The PDK used here is IHP SG13G2 with a modified .lib file: the timing, capacitance and power values were changed, while the .lef, .gds and wire RC files are unchanged. All results below are for the modified .lib, and differ from what the original PDK gives.

### config.mk
export PLATFORM = ihp-sg13g2
export DESIGN_NAME = audio_stream_router
export DESIGN_NICKNAME = d
export VERILOG_FILES = /design/src/rtl/audio_stream_router.sv
export SDC_FILE = /design/constraint.sdc
export NUM_CORES = 1
export LEC_CHECK = 0
export ABC_AREA = 1
export BUFFER_PORTS_ARGS = -buffer_cell sg13g2_buf_2
export CAP_MARGIN = 20
export CORE_MARGIN = 20
export CORE_UTILIZATION = 60
export CTS_BUF_LIST = sg13g2_buf_16
export DETAILED_ROUTE_END_ITERATION = 16
export GPL_TIMING_DRIVEN = 0
export LIB_FILES = /design/modified/sg13g2_stdcell_typ_1p20V_25C.lib
export MAX_ROUTING_LAYER = Metal4
export PLACE_DENSITY_LB_ADDON = 0.3
export SLEW_MARGIN = 20
export SYNTH_ARGS = -nofsm -noshare
export SYNTH_HDL_FRONTEND = slang
export SYNTH_SLANG_ARGS = --single-unit
### constraint.sdc
create_clock -name clk -period 2.5 [get_ports clk]
set_clock_uncertainty 0.2 [all_clocks]
set_input_delay 0.5 -clock clk [delete_from_list [all_inputs] [get_ports clk]]
set_output_delay 0.5 -clock clk [all_outputs]
set_load 0.1 [all_outputs]
### src/rtl/audio_stream_router.sv
// audio_stream_router
//   Sample path from a capture front end (one in_wr strobe per sample) to an
//   I2S transmitter (one out_rd strobe per frame). A small FIFO decouples the
//   two rates. Input samples are converted to signed and MSB-aligned to
//   OUT_W, then amplified by a per-read left shift with saturation. The result
//   is routed to the left and/or right channel by mode.
//
//   Optional build macro: LEVEL_METER_EN
//     defined   : led is a peak-hold level bar with 6 dB steps, driven by popped samples
//     undefined : led shows the top 8 bits of in_data, latched on every in_wr
//
// Ports
//   clk        in   system clock
//   rst        in   synchronous, active-high reset
//   in_data    in   IN_W   capture sample (offset-binary or two's complement)
//   in_wr      in   push strobe
//   out_rd     in   pop strobe
//   out_l      out  OUT_W  left sample, signed, registered
//   out_r      out  OUT_W  right sample, signed, registered
//   mode       in   2      00 both, 01 left only, 10 right only, 11 mute
//   gain       in   4      left-shift amount 0..15
//   clr_flags  in   clears overrun/underrun (a coincident set wins)
//   overrun    out  sticky: write dropped, FIFO full
//   underrun   out  sticky: read while FIFO empty
//   fill       out  FIFO occupancy 0..DEPTH
//   led        out  8      level display
module audio_stream_router #(
  parameter int IN_W      = 12,
  parameter int OUT_W     = 24,
  parameter int DEPTH     = 16,
  parameter int IN_SIGNED = 0
) (
  input  logic                     clk,
  input  logic                     rst,
  input  logic [IN_W-1:0]          in_data,
  input  logic                     in_wr,
  input  logic                     out_rd,
  output logic [OUT_W-1:0]         out_l,
  output logic [OUT_W-1:0]         out_r,
  input  logic [1:0]               mode,
  input  logic [3:0]               gain,
  input  logic                     clr_flags,
  output logic                     overrun,
  output logic                     underrun,
  output logic [$clog2(DEPTH):0]   fill,
  output logic [7:0]               led
);

  localparam int PTR_W  = $clog2(DEPTH);
  localparam int FILL_W = PTR_W + 1;
  localparam int PAD    = OUT_W - IN_W;
  // 16 spare bits leave room for a shift of up to 15 without losing the sign
  localparam int WIDE_W = OUT_W + 16;

  localparam logic [FILL_W-1:0] FULL = FILL_W'(DEPTH);

  localparam logic signed [WIDE_W-1:0] SAT_HI = (WIDE_W'(1) <<< (OUT_W - 1)) - WIDE_W'(1);
  localparam logic signed [WIDE_W-1:0] SAT_LO = -(WIDE_W'(1) <<< (OUT_W - 1));

  typedef enum logic [1:0] {
    ROUTE_BOTH  = 2'b00,
    ROUTE_LEFT  = 2'b01,
    ROUTE_RIGHT = 2'b10,
    ROUTE_MUTE  = 2'b11
  } route_e;

  // ---------------------------------------------------------------------------
  // State
  // ---------------------------------------------------------------------------
  logic [IN_W-1:0]         mem_q [DEPTH];
  logic [PTR_W-1:0]        wr_ptr_q, wr_ptr_d;
  logic [PTR_W-1:0]        rd_ptr_q, rd_ptr_d;
  logic [FILL_W-1:0]       fill_q, fill_d;
  logic signed [OUT_W-1:0] out_l_q, out_l_d;
  logic signed [OUT_W-1:0] out_r_q, out_r_d;
  logic                    overrun_q, overrun_d;
  logic                    underrun_q, underrun_d;

  // ---------------------------------------------------------------------------
  // Handshake decode
  // ---------------------------------------------------------------------------
  logic rd_ok;
  logic wr_ok;
  logic [IN_W-1:0] s_in;

  always_comb begin
    rd_ok = out_rd && (fill_q != '0);
    // A write at full still succeeds when a read frees a slot in the same cycle.
    wr_ok = in_wr && ((fill_q != FULL) || rd_ok);
  end

  // Offset-binary input becomes two's complement by flipping the MSB.
  always_comb begin
    if (IN_SIGNED != 0) begin
      s_in = in_data;
    end else begin
      s_in = {~in_data[IN_W-1], in_data[IN_W-2:0]};
    end
  end

  // ---------------------------------------------------------------------------
  // Pointers and occupancy
  // ---------------------------------------------------------------------------
  always_comb begin
    wr_ptr_d = wr_ptr_q;
    rd_ptr_d = rd_ptr_q;
    fill_d   = fill_q;
    if (wr_ok) begin
      wr_ptr_d = wr_ptr_q + PTR_W'(1);
    end
    if (rd_ok) begin
      rd_ptr_d = rd_ptr_q + PTR_W'(1);
    end
    case ({wr_ok, rd_ok})
      2'b10:   fill_d = fill_q + FILL_W'(1);
      2'b01:   fill_d = fill_q - FILL_W'(1);
      default: fill_d = fill_q;
    endcase
  end

  // Storage carries no reset; the pointers define what is valid.
  always_ff @(posedge clk) begin
    if (wr_ok) begin
      mem_q[wr_ptr_q] <= s_in;
    end
  end

  // ---------------------------------------------------------------------------
  // Read path: align, gain, saturate, route
  // ---------------------------------------------------------------------------
  logic signed [IN_W-1:0]   s_rd;
  logic signed [OUT_W-1:0]  x_al;
  logic signed [WIDE_W-1:0] x_wide;
  logic signed [WIDE_W-1:0] x_gain;
  logic signed [OUT_W-1:0]  y;

  always_comb begin
    s_rd   = mem_q[rd_ptr_q];
    x_al   = OUT_W'(s_rd) <<< PAD;
    x_wide = WIDE_W'(x_al);
    x_gain = x_wide <<< gain;
    if (x_gain > SAT_HI) begin
      y = SAT_HI[OUT_W-1:0];
    end else if (x_gain < SAT_LO) begin
      y = SAT_LO[OUT_W-1:0];
    end else begin
      y = x_gain[OUT_W-1:0];
    end
  end

  always_comb begin
    out_l_d = out_l_q;
    out_r_d = out_r_q;
    if (rd_ok) begin
      case (route_e'(mode))
        ROUTE_BOTH: begin
          out_l_d = y;
          out_r_d = y;
        end
        ROUTE_LEFT: begin
          out_l_d = y;
          out_r_d = '0;
        end
        ROUTE_RIGHT: begin
          out_l_d = '0;
          out_r_d = y;
        end
        default: begin
          out_l_d = '0;
          out_r_d = '0;
        end
      endcase
    end
  end

  // ---------------------------------------------------------------------------
  // Sticky flags: a set in the same cycle as clr_flags wins
  // ---------------------------------------------------------------------------
  always_comb begin
    overrun_d  = overrun_q;
    underrun_d = underrun_q;
    if (clr_flags) begin
      overrun_d  = 1'b0;
      underrun_d = 1'b0;
    end
    if (in_wr && !wr_ok) begin
      overrun_d = 1'b1;
    end
    if (out_rd && !rd_ok) begin
      underrun_d = 1'b1;
    end
  end

  always_ff @(posedge clk) begin
    if (rst) begin
      wr_ptr_q   <= '0;
      rd_ptr_q   <= '0;
      fill_q     <= '0;
      out_l_q    <= '0;
      out_r_q    <= '0;
      overrun_q  <= 1'b0;
      underrun_q <= 1'b0;
    end else begin
      wr_ptr_q   <= wr_ptr_d;
      rd_ptr_q   <= rd_ptr_d;
      fill_q     <= fill_d;
      out_l_q    <= out_l_d;
      out_r_q    <= out_r_d;
      overrun_q  <= overrun_d;
      underrun_q <= underrun_d;
    end
  end

  // ---------------------------------------------------------------------------
  // Level display
  // ---------------------------------------------------------------------------
`ifdef LEVEL_METER_EN
  // The popped sample is captured and metered one cycle later, which keeps
  // the magnitude/compare chain out of the FIFO read path. Metering ignores
  // mode, so muted audio is still shown.
  logic [IN_W-1:0] last_s_q, last_s_d;
  logic            last_vld_q, last_vld_d;
  logic [IN_W-2:0] peak_q, peak_d;
  logic [IN_W-1:0] neg_s;
  logic [IN_W-2:0] mag;
  logic [7:0]      led_m;

  always_comb begin
    last_s_d   = rd_ok ? s_rd : last_s_q;
    last_vld_d = rd_ok;
  end

  always_comb begin
    neg_s = -last_s_q;
    if (last_s_q == {1'b1, {(IN_W-1){1'b0}}}) begin
      mag = '1;
    end else if (last_s_q[IN_W-1]) begin
      mag = neg_s[IN_W-2:0];
    end else begin
      mag = last_s_q[IN_W-2:0];
    end
  end

  always_comb begin
    peak_d = peak_q;
    if (last_vld_q) begin
      if (mag > peak_q) begin
        peak_d = mag;
      end else if (peak_q != '0) begin
        peak_d = peak_q - (IN_W-1)'(1);
      end
    end
  end

  always_comb begin
    led_m = '0;
    for (int unsigned i = 0; i < 8; i++) begin
      led_m[i] = (32'(peak_q) >= (32'd1 << (IN_W - 9 + i)));
    end
  end

  always_ff @(posedge clk) begin
    if (rst) begin
      last_s_q   <= '0;
      last_vld_q <= 1'b0;
      peak_q     <= '0;
    end else begin
      last_s_q   <= last_s_d;
      last_vld_q <= last_vld_d;
      peak_q     <= peak_d;
    end
  end

  assign led = led_m;
`else
  logic [7:0] led_q, led_d;

  // Latched on every strobe, including writes dropped at full.
  always_comb begin
    led_d = in_wr ? in_data[IN_W-1 -: 8] : led_q;
  end

  always_ff @(posedge clk) begin
    if (rst) begin
      led_q <= '0;
    end else begin
      led_q <= led_d;
    end
  end

  assign led = led_q;
`endif

  assign out_l    = out_l_q;
  assign out_r    = out_r_q;
  assign overrun  = overrun_q;
  assign underrun = underrun_q;
  assign fill     = fill_q;

endmodule

### ihp-sg13g2_excerpts/config.mk
# From ihp-sg13g2/config.mk (excerpt)
# The design's config.mk overrides what is set with ?=.
export DONT_USE_CELLS += \
sg13g2_lgcp_1 \
sg13g2_sighold \
sg13g2_slgcp_1 \
sg13g2_dfrbp_2
export IO_PLACER_V ?= Metal2
export IO_PLACER_H ?= Metal3
export MIN_ROUTING_LAYER    ?= Metal2
export MAX_ROUTING_LAYER    ?= Metal5
### ihp-sg13g2_excerpts/tech.lef
# From ihp-sg13g2/lef/sg13g2_tech.lef (excerpt)
LAYER Metal2
  TYPE ROUTING ;
  DIRECTION VERTICAL ;
  PITCH 0.48 ;
  WIDTH 0.20 ;
END Metal2
LAYER Metal3
  TYPE ROUTING ;
  DIRECTION HORIZONTAL ;
  PITCH 0.42 ;
  WIDTH 0.20 ;
END Metal3
LAYER Metal4
  TYPE ROUTING ;
  DIRECTION VERTICAL ;
  PITCH 0.48 ;
  WIDTH 0.20 ;
END Metal4
LAYER Metal5
  TYPE ROUTING ;
  DIRECTION HORIZONTAL ;
  PITCH 0.42 ;
  WIDTH 0.20 ;
END Metal5
# From ihp-sg13g2/lef/sg13g2_stdcell.lef (excerpt)
SITE CoreSite
  CLASS CORE ;
  SIZE 0.48 BY 3.78 ;
END CoreSite
### ihp-sg13g2_excerpts/setRC.tcl
# From ihp-sg13g2/setRC.tcl (excerpt)
# Resistance in kohm and capacitance in pF, per um of wire. Final timing uses extracted values instead.
set_layer_rc -layer Metal2 -resistance 2.53519E-03 -capacitance 1.69121E-04
set_layer_rc -layer Metal3 -resistance 1.54329E-03 -capacitance 1.82832E-04
set_layer_rc -layer Metal4 -resistance 6.31424E-04 -capacitance 1.66454E-04
set_layer_rc -layer Metal5 -resistance 6.84051E-04 -capacitance 8.57431E-05
set_wire_rc -signal -resistance 2.07259E-03 -capacitance 1.73072E-04
set_wire_rc -clock -resistance 2.48603E-03 -capacitance 1.44812E-04
### ihp-sg13g2_excerpts/modified/cells.lib
/* Modified .lib (not the original IHP SG13G2 values) */
/* Excerpt of the modified library that the flow read. It holds, for a selection of cell families,
   the type with the most total area after synthesis of the first run. It also covers part of the
   worst setup path after synthesis of the first run. Some of that path's arcs have their delay
   table, with only the index points near the path's slews and loads. Where several tables fit an
   arc's edges, the slowest sets its delay; tables that set no delay on this path are left out.
   Further tables are examples, with their first few index points only. Other cells, attributes and
   tables are omitted. */
/* /design/modified/sg13g2_stdcell_typ_1p20V_25C.lib (modified) */
library (sg13g2_stdcell_typ_1p20V_25C) {
  delay_model : table_lookup;
  capacitive_load_unit (1,pf);
  leakage_power_unit : "1pW";
  time_unit : "1ns";
  voltage_unit : "1V";
  nom_voltage : 1.2;
  power_lut_template (POWER_7x7ds1) {
    variable_1 : input_transition_time;
    variable_2 : total_output_net_capacitance;
  }
  lu_table_template (TIMING_DELAY_7x7ds1) {
    variable_1 : input_net_transition;
    variable_2 : total_output_net_capacitance;
  }
  power_lut_template (passive_POWER_7x1ds1) {
    variable_1 : input_transition_time;
  }
  cell (sg13g2_a21oi_1) {
    area : 9.072;
    cell_leakage_power : 91.5816;
    pin (Y) {
      direction : "output";
      function : "!((A1*A2)+B1)";
      max_capacitance : 0.3;
      internal_power () {
        related_pin : "B1";
        rise_power (POWER_7x7ds1) {
          index_1 ("0.0186, 0.0966, 0.174");
          index_2 ("0.001, 0.0234");
          values ( \
            "0.00205045, 0.00245955", \
            "0.0019961, 0.00223201", \
            "0.0021369, 0.00216202" \
          );
        }
      }
    }
    pin (A1) {
      direction : "input";
      capacitance : 0.0036167;
    }
    pin (A2) {
      direction : "input";
      capacitance : 0.00365939;
    }
    pin (B1) {
      direction : "input";
      capacitance : 0.00345395;
    }
  }
  cell (sg13g2_a21oi_2) {
    area : 14.5152;
    pin (Y) {
      direction : "output";
      function : "!((A1*A2)+B1)";
      max_capacitance : 0.6;
      timing () {
        related_pin : "B1";
        timing_sense : negative_unate;
        timing_type : combinational;
        when : "(A1 * !A2)";
        cell_fall (TIMING_DELAY_7x7ds1) {
          index_1 ("0.0186, 0.0966");
          index_2 ("0.001, 0.0468");
          values ( \
            "0.0182369, 0.0672579", \
            "0.0359108, 0.109189" \
          );
        }
      }
    }
    pin (A1) {
      direction : "input";
      capacitance : 0.00697565;
    }
    pin (A2) {
      direction : "input";
      capacitance : 0.00729634;
    }
    pin (B1) {
      direction : "input";
      capacitance : 0.00676813;
    }
  }
  cell (sg13g2_and3_1) {
    area : 12.7008;
    cell_leakage_power : 171.595;
    pin (X) {
      direction : "output";
      function : "(A*B*C)";
      max_capacitance : 0.3;
      timing () {
        related_pin : "A";
        timing_sense : positive_unate;
        timing_type : combinational;
        cell_rise (TIMING_DELAY_7x7ds1) {
          index_1 ("0.0186, 0.0966");
          index_2 ("0.001, 0.0234");
          values ( \
            "0.104284, 0.191989", \
            "0.141172, 0.229469" \
          );
        }
      }
    }
    pin (A) {
      direction : "input";
      capacitance : 0.00301751;
    }
    pin (B) {
      direction : "input";
      capacitance : 0.00299215;
    }
    pin (C) {
      direction : "input";
      capacitance : 0.00300175;
    }
  }
  cell (sg13g2_buf_1) {
    area : 7.2576;
    cell_leakage_power : 78.3251;
    pin (X) {
      direction : "output";
      function : "A";
      max_capacitance : 0.3;
    }
    pin (A) {
      direction : "input";
      capacitance : 0.00212759;
    }
  }
  cell (sg13g2_buf_8) {
    area : 23.5872;
    pin (X) {
      direction : "output";
      function : "A";
      max_capacitance : 2.4;
      timing () {
        related_pin : "A";
        timing_sense : positive_unate;
        timing_type : combinational;
        cell_fall (TIMING_DELAY_7x7ds1) {
          index_1 ("0.0186, 0.0966, 0.174");
          index_2 ("0.001, 0.1872");
          values ( \
            "0.0636712, 0.12987", \
            "0.1012, 0.168621", \
            "0.126186, 0.195793" \
          );
        }
      }
    }
    pin (A) {
      direction : "input";
      capacitance : 0.00805183;
    }
  }
  cell (sg13g2_dfrbpq_1) {
    area : 48.9888;
    cell_leakage_power : 387.992;
    pin (Q) {
      direction : "output";
      function : "IQ";
      max_capacitance : 0.3;
      timing () {
        related_pin : "CLK";
        timing_sense : non_unate;
        timing_type : rising_edge;
        cell_rise (TIMING_DELAY_7x7ds1) {
          index_1 ("0.0186, 0.0966, 0.174");
          index_2 ("0.108, 0.18");
          values ( \
            "0.469973, 0.675125", \
            "0.509095, 0.714378", \
            "0.535349, 0.74055" \
          );
        }
      }
    }
    pin (CLK) {
      direction : "input";
      capacitance : 0.00249271;
      internal_power () {
        rise_power (passive_POWER_7x1ds1) {
          index_1 ("0.0186, 0.0966");
          values ( \
            "0.0144713, 0.0139653" \
          );
        }
      }
    }
    pin (D) {
      direction : "input";
      capacitance : 0.00127766;
    }
    pin (RESET_B) {
      direction : "input";
      capacitance : 0.00457799;
    }
    ff (IQ,IQN) {
      clear : "RESET_B'";
      clocked_on : "CLK";
      next_state : "D";
    }
  }
  cell (sg13g2_inv_1) {
    area : 5.4432;
    cell_leakage_power : 89.4645;
    pin (Y) {
      direction : "output";
      function : "!(A)";
      max_capacitance : 0.3;
    }
    pin (A) {
      direction : "input";
      capacitance : 0.00289612;
    }
  }
  cell (sg13g2_inv_4) {
    area : 10.8864;
    pin (Y) {
      direction : "output";
      function : "!(A)";
      max_capacitance : 1.2;
      timing () {
        related_pin : "A";
        timing_sense : negative_unate;
        timing_type : combinational;
        cell_rise (TIMING_DELAY_7x7ds1) {
          index_1 ("0.0186, 0.0966, 0.174");
          index_2 ("0.001, 0.0936");
          values ( \
            "0.0178797, 0.0903183", \
            "0.0332406, 0.135702", \
            "0.0406289, 0.171564" \
          );
        }
      }
    }
    pin (A) {
      direction : "input";
      capacitance : 0.0113333;
    }
  }
  cell (sg13g2_nand2_1) {
    area : 7.2576;
    cell_leakage_power : 88.5577;
    pin (Y) {
      direction : "output";
      function : "!(A*B)";
      max_capacitance : 0.3;
      timing () {
        related_pin : "A";
        timing_sense : negative_unate;
        timing_type : combinational;
        cell_fall (TIMING_DELAY_7x7ds1) {
          index_1 ("0.0186, 0.0966");
          index_2 ("0.001, 0.0234");
          values ( \
            "0.0250239, 0.103038", \
            "0.0439329, 0.137447" \
          );
        }
      }
      internal_power () {
        related_pin : "B";
        rise_power (POWER_7x7ds1) {
          index_1 ("0.0186, 0.0966");
          index_2 ("0.001, 0.0234");
          values ( \
            "0.00151534, 0.00162995", \
            "0.00139683, 0.0015242" \
          );
        }
      }
    }
    pin (A) {
      direction : "input";
      capacitance : 0.00265506;
    }
    pin (B) {
      direction : "input";
      capacitance : 0.00273987;
    }
  }
  cell (sg13g2_nor2_1) {
    area : 7.2576;
    cell_leakage_power : 63.0219;
    pin (Y) {
      direction : "output";
      function : "!(A+B)";
      max_capacitance : 0.3;
    }
    pin (A) {
      direction : "input";
      capacitance : 0.00337515;
    }
    pin (B) {
      direction : "input";
      capacitance : 0.00324016;
    }
  }
  cell (sg13g2_nor4_2) {
    area : 21.7728;
    pin (Y) {
      direction : "output";
      function : "!(A+B+C+D)";
      max_capacitance : 0.6;
      timing () {
        related_pin : "B";
        timing_sense : negative_unate;
        timing_type : combinational;
        cell_fall (TIMING_DELAY_7x7ds1) {
          index_1 ("0.3294, 0.6408");
          index_2 ("0.001, 0.0468");
          values ( \
            "0.107139, 0.228782", \
            "0.142087, 0.31302" \
          );
        }
      }
    }
    pin (A) {
      direction : "input";
      capacitance : 0.00639236;
    }
    pin (B) {
      direction : "input";
      capacitance : 0.00634605;
    }
    pin (C) {
      direction : "input";
      capacitance : 0.00629599;
    }
    pin (D) {
      direction : "input";
      capacitance : 0.00614271;
    }
  }
  cell (sg13g2_o21ai_1) {
    area : 9.072;
    cell_leakage_power : 129.173;
    pin (Y) {
      direction : "output";
      function : "!((A1+A2)*B1)";
      max_capacitance : 0.3;
      timing () {
        related_pin : "A2";
        timing_sense : negative_unate;
        timing_type : combinational;
        cell_rise (TIMING_DELAY_7x7ds1) {
          index_1 ("0.0186, 0.0966, 0.174, 0.3294");
          index_2 ("0.001, 0.0234");
          values ( \
            "0.0736896, 0.272619", \
            "0.110751, 0.31751", \
            "0.136763, 0.361362", \
            "0.174291, 0.44288" \
          );
        }
      }
    }
    pin (A1) {
      direction : "input";
      capacitance : 0.00364127;
    }
    pin (A2) {
      direction : "input";
      capacitance : 0.00360785;
    }
    pin (B1) {
      direction : "input";
      capacitance : 0.0034664;
    }
  }
  cell (sg13g2_tiehi) {
    area : 7.2576;
    cell_leakage_power : 57.4854;
    pin (L_HI) {
      direction : "output";
      function : "1";
    }
  }
  cell (sg13g2_xnor2_1) {
    area : 14.5152;
    cell_leakage_power : 179.186;
    pin (Y) {
      direction : "output";
      function : "!(A^B)";
      max_capacitance : 0.3;
    }
    pin (A) {
      direction : "input";
      capacitance : 0.00550935;
    }
    pin (B) {
      direction : "input";
      capacitance : 0.00498654;
    }
  }
  cell (sg13g2_xor2_1) {
    area : 14.5152;
    pin (X) {
      direction : "output";
      function : "(A^B)";
      max_capacitance : 0.3;
      timing () {
        related_pin : "B";
        timing_sense : positive_unate;
        timing_type : combinational;
        when : "!A";
        cell_fall (TIMING_DELAY_7x7ds1) {
          index_1 ("0.0186, 0.0966");
          index_2 ("0.001, 0.0234");
          values ( \
            "0.0720584, 0.12627", \
            "0.0998384, 0.155335" \
          );
        }
      }
    }
    pin (A) {
      direction : "input";
      capacitance : 0.00563036;
    }
    pin (B) {
      direction : "input";
      capacitance : 0.0050329;
    }
  }
}
(results with the modified .lib)
# [Word-level counts from Yosys, hierarchy flattened]
# Memories as Yosys holds them, arrays and structs flattened. A register that Yosys moved wholly into a read port is not among the register bits.
# Cells that the tools add are included.
[classes] add_sub_neg=4 magnitude_cmp=2 eq_ne=5 shifts=1 mux=12 n_bitwise=1 reduce_logical=14
[op_table] operator="2-to-1 mux 24 bit" count=4
[op_table] operator="> comparator 40 x 24 -> 1 bit, second input constant" count=1
[op_table] operator="< comparator 40 x 24 -> 1 bit, second input constant" count=1
[op_table] operator="<<< shifter 24 x 4 -> 40 bit" count=1
[op_table] operator="one-hot mux 5 bit (2 select lines)" count=1
[op_table] operator="adder 4 x 1 -> 4 bit, second input constant" count=2
[op_table] operator="2-to-1 mux 4 bit" count=2
[op_table] operator="nonzero test 2 bit" count=3
[op_table] operator="adder 5 x 1 -> 5 bit, second input constant" count=1
[op_table] operator="2-to-1 mux 1 bit" count=5
[op_table] operator="inequality test 5 bit, second input constant" count=1
[op_table] operator="nonzero test 5 bit" count=1
[op_table] operator="subtractor 5 x 1 -> 5 bit, second input constant" count=1
[op_table] operator="equality test 2 x 1 -> 1 bit, second input constant" count=2
[op_table] operator="equality test 2 bit, second input constant" count=2
[op_table] operator="logical AND 1 bit" count=4
[op_table] operator="OR reduction 2 bit" count=2
[op_table] operator="logical NOT 1 bit" count=2
[op_table] operator="logical NOT 2 bit" count=1
[op_table] operator="logical OR 1 bit" count=1
[op_table] operator="NOT 1 bit" count=1
[totals] ff_bits=71 mem_bits_rw=192 inputBits=23 output_inout_bits=63 word_cells=48 n_memories=1
[memory_table] memory="mem_q" depth=16 word_bits=12 rd=1 rd_clocked_by_memory_dff=1 write_ports=1 line="70" source="logic [IN_W-1:0] mem_q [DEPTH];"

# [Logic depth before layout (Yosys ltp)]
# Gate-level depths: netlist of the first run.
[logic_depth] word_depth=7 ltp_mapped=24 ltp_nobuf=21

# [Worst setup path after synthesis of the first run]
# No wires, ideal clock.
[synth_timing] kind="flip-flop to flip-flop" from="reg fill_q[1] (netlist: fill[1])" to="reg fill_q[3] (netlist: fill[3])" setup_time_ns=0.130 arrival_ns=1.633 required_ns=2.170 path_slack_ns=0.538 path_stages_with_launch=14 path_buffers=1 cell_sequence="dfrbpq_1 > nor4_2 > nand2b_1 > nand2_1 > buf_8 > inv_4 > nand2_2 > xor2_1 > nor2_1 > a21oi_2 > o21ai_1 > o21ai_1 > o21ai_1 > a21oi_1"
[synth_between] elab_chain_len=6 word_cells_on_any_way=11 classes_between="add/sub (2); eq/ne (3); mux (1); reduce/logical (5)"
[synth_lines] element="from (decl)" line="73" source="logic [FILL_W-1:0] fill_q, fill_d;"
[synth_lines] element="from (signal assigned)" line="206" source="fill_q <= fill_d;"
[synth_lines] element="nonzero test 5 bit" line="87" source="rd_ok = out_rd && (fill_q != '0);"
[synth_lines] element="logical AND 1 bit" line="87"
[synth_lines] element="logical OR 1 bit" line="89" source="wr_ok = in_wr && ((fill_q != FULL) || rd_ok);"
[synth_lines] element="logical AND 1 bit" line="89"
[synth_lines] element="equality test 2 x 1 -> 1 bit / equality test 2 bit (equally long branches)" line="114" source="case ({wr_ok, rd_ok})"
[synth_lines] element="one-hot mux 5 bit (2 select lines) / nonzero test 2 bit (equally long branches)"
# Parallel ways exist; a longest one is shown, timed or not.
# A chain may end at the register's enable or synchronous reset.

# [Use of the excerpt's cells after synthesis of the first run]
[synth_cell_usage] cell="dfrbpq_1" count=245 total_area_um2=12002.3
[synth_cell_usage] cell="nand2_1" count=375 total_area_um2=2721.6
[synth_cell_usage] cell="a21oi_1" count=137 total_area_um2=1242.9
[synth_cell_usage] cell="o21ai_1" count=117 total_area_um2=1061.4
[synth_cell_usage] cell="inv_1" count=154 total_area_um2=838.3
[synth_cell_usage] cell="nor2_1" count=114 total_area_um2=827.4
[synth_cell_usage] cell="buf_1" count=73 total_area_um2=529.8
[synth_cell_usage] cell="buf_8" count=21 total_area_um2=495.3
[synth_cell_usage] cell="a21oi_2" count=5 total_area_um2=72.6
[synth_cell_usage] cell="xnor2_1" count=3 total_area_um2=43.5
[synth_cell_usage] cell="nor4_2" count=1 total_area_um2=21.8
[synth_cell_usage] cell="xor2_1" count=1 total_area_um2=14.5
[synth_cell_usage] cell="and3_1" count=1 total_area_um2=12.7
[synth_cell_usage] cell="inv_4" count=1 total_area_um2=10.9
[synth_cell_usage] cell="tiehi" count=1 total_area_um2=7.3
[synth_cell_usage] cell="types not in the excerpt (17)" count=408 total_area_um2=4218.4
[synth_cell_usage] cell="total" count=1657 total_area_um2=24120.6

# [Cell delays on the worst setup path before layout of the first run]
# No wires, ideal clock.
[synth_path_start] kind="flip-flop to flip-flop" launch_clk_at_ns=0.0000
[synth_arcs] cell="dfrbpq_1" pins="CLK -> Q" edges="rise -> rise" input_transition_ns=0.0000 output_load_pF=0.1227 cell_delay_ns=0.5024
[synth_arcs] cell="nor4_2" pins="B -> Y" edges="rise -> fall" input_transition_ns=0.5163 output_load_pF=0.0053 cell_delay_ns=0.1424
[synth_arcs] cell="nand2b_1" pins="B -> Y" edges="fall -> rise" input_transition_ns=0.1074 output_load_pF=0.0048 cell_delay_ns=0.0569
[synth_arcs] cell="nand2_1" pins="A -> Y" edges="rise -> fall" input_transition_ns=0.0424 output_load_pF=0.0079 cell_delay_ns=0.0564
[synth_arcs] cell="buf_8" pins="A -> X" edges="fall -> fall" input_transition_ns=0.0500 output_load_pF=0.0310 cell_delay_ns=0.0895
[synth_arcs] cell="inv_4" pins="A -> Y" edges="fall -> rise" input_transition_ns=0.0284 output_load_pF=0.0209 cell_delay_ns=0.0362
[synth_arcs] cell="nand2_2" pins="A -> Y" edges="rise -> fall" input_transition_ns=0.0326 output_load_pF=0.0214 cell_delay_ns=0.0647
[synth_arcs] cell="xor2_1" pins="B -> X" edges="fall -> fall" input_transition_ns=0.0630 output_load_pF=0.0081 cell_delay_ns=0.1053
[synth_arcs] cell="nor2_1" pins="B -> Y" edges="fall -> rise" input_transition_ns=0.1139 output_load_pF=0.0069 cell_delay_ns=0.1027
[synth_arcs] cell="a21oi_2" pins="B1 -> Y" edges="rise -> fall" input_transition_ns=0.0924 output_load_pF=0.0142 cell_delay_ns=0.0556
[synth_arcs] cell="o21ai_1" pins="A2 -> Y" edges="fall -> rise" input_transition_ns=0.1228 output_load_pF=0.0036 cell_delay_ns=0.1439
[synth_arcs] cell="o21ai_1" pins="B1 -> Y" edges="rise -> fall" input_transition_ns=0.1096 output_load_pF=0.0070 cell_delay_ns=0.1067
[synth_arcs] cell="o21ai_1" pins="A2 -> Y" edges="fall -> rise" input_transition_ns=0.0847 output_load_pF=0.0035 cell_delay_ns=0.1284
[synth_arcs] cell="a21oi_1" pins="B1 -> Y" edges="rise -> fall" input_transition_ns=0.1016 output_load_pF=0.0013 cell_delay_ns=0.0417
[synth_capture] arrival_ns=1.6328 required_ns=2.1703 path_slack_ns=0.5376

(results with the modified .lib)
==> results.yml, run 1 <==
setup_path:
  crit_path_max_fanout: 8
  worst_path_most_repeated_cell: "nand3_1"
  critPathLaunchType: "flop"
  worstPathRequired_ns: 2.41
  end_kind: "flop"
  crit_chain: "buf_16 > buf_16 > buf_8 > buf_8 > buf_4 > nand3_1 > nand3_1 > nand3_1 > buf_4 > nand3_1 > nand3_1 > nand2_1 > nand2_2 > nand2_2 > nand2_2 > nor3_2 > nor2_2 > nor2_2 > nand2_2 > nand2_2 > buf_8 > buf_8 > nand3_1 > a21oi_1"
  cp.arrival_ns: 2.35
  slowest_delay_ns: 0.21
  crit_slowest_cell: "dfrbpq_2"
  critPathKind: "reg2reg"
floorplanning:
  initial_utilization_pct: 61.3
  dieWidth_um: 241
  tap_cells: 0
  core_um2: 39300
  die_h_um: 241
  dieArea_um2: 57800
  fp-row-count: 52
  ios: 86
logic_synthesis:
  yosysWarnings: 1
  netlist_instances: 1657
  yosys.cell_types.count: 32
  yosys_register_bits: 245
  syn-cell-area_um2: 24100
  ys_seq_area_share_pct: 49.8
  syn_avg_cell_area_um2: 14.6
detailed_routing:
  routed_via_density: 5.96
  wl_per_cell_um: 29.4
  drc: 0
  routed_wirelength_um: 63000
  drtIter0Drc: 1021
  drt_first_pass_iters: 4
  antenna_left: 0
  vias: 12800
cells_and_area:
  drive_above_1_share_pct: 13.0
  final_nets: 2164
  design_area_um2: 29800
  layout_commonest_cell: "nand2_1"
  syn_to_final_growth_pct: 23.5
  diodes: 0
  post-route-util_pct: 75.7
  multi_input_area_um2: 9480
  seqCellArea_um2: 12000
  mostFrequentLayoutCells: "nand2_1 (370), nand3_1 (253), tiehi (245)"
  fillCellCount: 1742
global_routing:
  grt_overflow: 0
  antenna_found_initial: 0
  grt_use_metal3_pct: 21.9
  gr-usage-metal2_pct: 33.7
  grt_pass1_vias: 12500
  globalRoutemetal4Util_pct: 2.32
  track_usage_pct: 19.5
  busiest_layer: "Metal2"
  grt_pass1_wl_um: 93000
  grt_max_degree: 9
placement:
  io_buffers: 78
  dpl.hpwl_um: 48800
  gp_congestion: 0.659
  place_area_um2: 27400
pwr:
  clock_power_share_pct: 26.3
  p_per_area_nw_per_um2: 447
  switching_power_mw: 2.85
  p_comb_share_pct: 17.7
  swShare_pct: 21.4
  ir_worst_vdd_mv: 8.93
  intPower_mw: 10.5
  total_leakage_power_nw: 737
  p_total_mw: 13.3
  p_seq_share_pct: 56.1
sta:
  finalHoldViolCount: 0
  fin_crit_sh_pct: 97.8
  worst_pin_slew_ns: 0.361
  min_period_ns: 2.45
  drv_fanout: 0
  fmax_mhz: 409
  final_max_slew_viol_count: 0
  finalSetupViolations: 0
  slew_headroom_pct: 85.6
clocking:
  numCtsBuffers: 40
  cts-root-buf: "buf_16"
  htree_num_levels: 3
  cts_tree: "built"
  cts_buffer_depth: 3
  clock-sinks: 245
  insertion_delay_ns: 0.25
  path_clk_slew_ns: 0.02
worst_hold_path:
  hp-class: "reg2reg"
flow_run:
  maxCapViolations: 0
status:
  outcome: "finished, final reports clean"
worst max-delay path, delay by kind of cell (launching register included):
| family | cells | cell delay, ns |
|---|---|---|
| buf+inv | 8 | 0.72 |
| simple gates | 15 | 1.04 |
| flops | 1 | 0.21 |
| compound gates | 1 | 0.11 |
per-layer routing:
layer   routed length (um)  vias up
Metal4                5870        0
Metal3               27400      715
Metal1                   -     6248
Metal5                   0        -
Metal2               29700     5801
area by class of cell:
class,instances,area share (%)
clock buffer,41,6.24
multi-input combinational,1120,31.8
buffer,130,5.63
timing repair buffer,200,6.94
sequential,245,40.3
clock inverter,1,0.0244
tie,245,5.97
inverter,159,3.08
Yosys cell counts:
cell type	number	area [um2]
inv_4	1	10.9
buf_1	73	530
dfrbpq_1	245	12000
a21o_1	4	50.8
a22oi_1	1	10.8
nand3_1	253	2300
a21oi_1	137	1240
buf_16	8	363
buf_4	16	232
nand3b_1	2	25.4
nor2b_2	1	12.7
nand2_1	375	2720
nor3_2	2	32.7
tiehi	1	7.26
nor2b_1	4	36.3
xor2_1	1	14.5
a21oi_2	5	72.6
xnor2_1	3	43.5
inv_8	1	18.1
inv_2	2	14.5
nand2_2	33	359
and3_1	1	12.7
inv_16	1	34.5
nor3_1	1	9.07
nor2_2	4	43.5
o21ai_1	117	1060
nor4_2	1	21.8
nand2b_1	61	553
inv_1	154	838
buf_8	21	495
buf_2	14	127
nor2_1	114	827
power groups by stage:
stage / clock network, mW / logic (mW) / registers (mW)
floorplan: 0 / 1.26 / 7.73
global placement: 0 / 1.98 / 7.50
detailed placement: 0 / 2.12 / 7.51
CTS: 3.49 / 2.23 / 7.47
global route: 3.62 / 2.51 / 7.49
finish: 3.50 / 2.35 / 7.47
final timing paths:
kind | end | depth (start not counted) | slack [ns] | startpoint
hold reg to reg | out_r[21] | 2 | 0.1 | out_r[21]
setup reg to reg | out_r[19] | 24 | 0.05 | flop
setup / recovery | out_r[19] | 24 | 0.05 | flop
hold / removal | out_r[21] | 2 | 0.1 | out_r[21]
registers in the layout, summed over array words and instances, names as in the netlist, named ones only:
signal	flops
out_r	13
overrun	1
led	8
mem_q	192
underrun	1
wr_ptr_q	4
rd_ptr_q	4
fill	5
out_l	13
cells by family after synthesis:
kind of cell | count (synthesis) | share of synthesized area [%]
other cells | 1 | 0.0301
simple gates | 852 | 28.8
compound gates | 264 | 10.1
xor+xnor | 4 | 0.241
buf+inv | 291 | 11.0
flops | 245 | 49.8
through the flow:
step           TNS [ns]  hold slack (ns)  worst slack [ns]  instances
2_1_floorplan         0           0.0733             0.538       1901
3_3_place_gp          0           0.0829             0.366       1979
3_5_place_dp     -16.40           0.0883            -0.789       2088
4_1_cts               0           0.0961           0.00138       2138
5_1_grt         -0.0573            0.108           -0.0512       2141
6_report              0           0.0954            0.0549       2141
repair_timing:
| item | 4_1_cts | 5_1_grt |
|---|---|---|
| gates cloned | 0 | 0 |
| gates resized for setup | 52 | 38 |
| setup buffers | 8 | 6 |
| pin swaps | 15 | 29 |
| endpoints found under the setup margin | 24 | 22 |
| hold buffers | 0 | 0 |
Note: power is estimated with default switching activity, not from simulation.
==> run 2: changes to the inputs <==
--- a/config.mk
+++ b/config.mk
@@ -12,10 +12,12 @@
 export CORE_UTILIZATION = 60
 export CTS_BUF_LIST = sg13g2_buf_16
 export DETAILED_ROUTE_END_ITERATION = 16
+export GPL_ROUTABILITY_DRIVEN = 1
 export GPL_TIMING_DRIVEN = 0
 export LIB_FILES = /design/modified/sg13g2_stdcell_typ_1p20V_25C.lib
 export MAX_ROUTING_LAYER = Metal4
-export PLACE_DENSITY_LB_ADDON = 0.3
+export PLACE_DENSITY = 0.93
+export SETUP_SLACK_MARGIN = 0.15
 export SLEW_MARGIN = 20
 export SYNTH_ARGS = -nofsm -noshare
 export SYNTH_HDL_FRONTEND = slang
(results with the modified .lib)
==> results.yml, run 2 (synthesis gave the netlist of run 1 again) <==
status:
  outcome: "complete, but fails checks"
  violations: "negative setup slack"
cells_and_area:
  drive_above_1_share_pct: 14.3
  multi_input_area_um2: 9570
  largest_register_ff_count: 192
  fillCellCount: 1371
  fin_cells: 2159
  design_area_um2: 30300
  layout_commonest_cell: "nand2_1"
  mostFrequentLayoutCells: "nand2_1 (349), nand3_1 (253), tiehi (245)"
  syn_to_final_growth_pct: 25.6
  diodes: 0
  final_nets: 2182
  regMostFlops: "mem_q"
  seqCellArea_um2: 12000
placement:
  pre_cts_ws_ns: -0.779
  dpl.hpwl_um: 50400
  dp_cells: 2088
  gp_congestion: 0.692
  io_buffers: 78
  place_area_um2: 27400
sta:
  slew_headroom_pct: 83.7
  finalHoldViolCount: 0
  fin_crit_sh_pct: 100
  min_period_ns: 2.50
  worst_pin_slew_ns: 0.410
  final_max_slew_viol_count: 0
  rsz0062_at_grt: "yes"
  finalSetupTns_ns: -0.00159
  fmax_mhz: 400
  drv_fanout: 0
  finalWorstSetupSlack_ns: -0.00159
  finalSetupViolations: 1
setup_path:
  reg2reg_depth: 25
  crit_family: "simple AND/OR/NAND/NOR gates"
  critPathKind: "reg2reg"
  crit_path_max_fanout: 8
  r2r_setup_slack_ns: -0.002
  end_kind: "flop"
  worstPathRequired_ns: 2.42
  worst_r2r_endpoint: "out_l[18]"
  worst_path_most_repeated_cell: "nand3_1"
  crit_slowest_cell: "dfrbpq_2"
  critPathLaunchType: "flop"
  cp.arrival_ns: 2.42
  timing.critical_path.buf_inv: 9
  slowest_delay_ns: 0.20
floorplanning:
  dieWidth_um: 241
  core_um2: 39300
  initial_utilization_pct: 61.3
  tap_cells: 0
  die_h_um: 241
  ios: 86
  fp-row-count: 52
  dieArea_um2: 57800
detailed_routing:
  wl_metal3_um: 32700
  drtIter0Drc: 2395
  drc: 0
  antenna_left: 0
  drt_first_pass_iters: 10
  routed_via_density: 7.13
  routed_wirelength_um: 81400
  wl_metal4_um: 17300
  wl_per_cell_um: 37.7
  drt-metal2-wl_um: 31500
  vias: 15400
  dr.max_layer_used: "Metal4"
worst_hold_path:
  worst_hold_path.num_cells: 2
  worstHoldEndpoint: "out_r[12]"
  hp-class: "reg2reg"
  min-delay-start: "out_r[12]"
clocking:
  htree_num_levels: 3
  path_clk_slew_ns: 0.02
  clock-sinks: 245
  cts_tree: "built"
  cts-root-buf: "buf_16"
  insertion_delay_ns: 0.27
  cts_buffer_depth: 3
  numCtsBuffers: 40
  cts_hold_buf: 0
global_routing:
  grt_pass1_vias: 14100
  track_usage_pct: 24.4
  grt_pass1_wl_um: 115000
  grt_max_degree: 9
  grt_overflow: 0
  antenna_found_initial: 0
pwr:
  p_per_area_nw_per_um2: 452
  total_leakage_power_nw: 779
  ir_worst_vdd_mv: 7.23
  p_total_mw: 13.7
flow_run:
  maxCapViolations: 0
-- run 2: cell count changes in the layout (fill, tap and decap cells not counted), sizes merged --
cell,before,now
buf,371,389
-- run 2: worst reg2reg max path, stage by stage (launching register included) --
cell and delay, ns:
dfrbpq_2 0.20, buf_16 0.08, buf_16 0.09, buf_16 0.08
buf_8 0.09, buf_8 0.09, buf_8 0.09, nand2_2 0.07
nand3_1 0.11, nand3_1 0.05, nand3_1 0.10, buf_8 0.12
nand3_1 0.05, nand3_1 0.09, nand3_1 0.05, nand3_1 0.13
nand2_2 0.05, nand3_1 0.08, a21oi_2 0.08, nand2_2 0.05
nand2_2 0.05, buf_8 0.09, buf_16 0.08, nand2_2 0.05
nand3_1 0.06, a21oi_2 0.07
-- run 2: area by class of cell --
cell class	count	share of cell area, %
repair buffers	216	7.95
multi-input cells	1120	31.6
clock buffers	41	6.14
flip-flops and latches	245	39.6
tie cells	245	5.87
clock inverters	1	0.0240
inverters	159	3.03
plain buffers	132	5.77
-- run 2: per-stage QoR --
stage,hold slack (ns),util (%)
2_1_floorplan,0.0733,-
3_3_place_gp,0.0840,67.6
3_5_place_dp,0.0872,69.6
4_1_cts,0.0949,76.2
5_1_grt,0.105,77.0
6_report,0.0961,77.0
-- run 2: layer usage --
metal | vias up | GRT usage, %
Metal1 | 6266 | -
Metal2 | 6942 | 41.9
Metal3 | 2175 | 25.4
Metal4 | 0 | 5.51
Metal5 | - | -
-- run 2: report_power, final --
group | switching (mW) | internal (mW) | total, mW
combinational | 1.78 | 0.807 | 2.58
sequential | 0.180 | 7.33 | 7.51
clock | 1.24 | 2.37 | 3.61
-- run 2: how the worst max path moves through the flow --
stage               startpoint            to  cells past startpoint
finish                    flop     out_l[18]                     25
global route              flop     out_l[18]                     25
CTS                       flop     out_l[21]                     25
detailed placement        flop     out_l[17]                     25
global placement         in_wr  mem_q[5][11]                      8
floorplan              fill[1]       fill[3]                     13
-- run 2: what timing repair did --
action,4_1_cts,5_1_grt
gates resized for setup,98,37
pin swaps,44,30
endpoints found under the setup margin,24,89
setup buffers,18,11
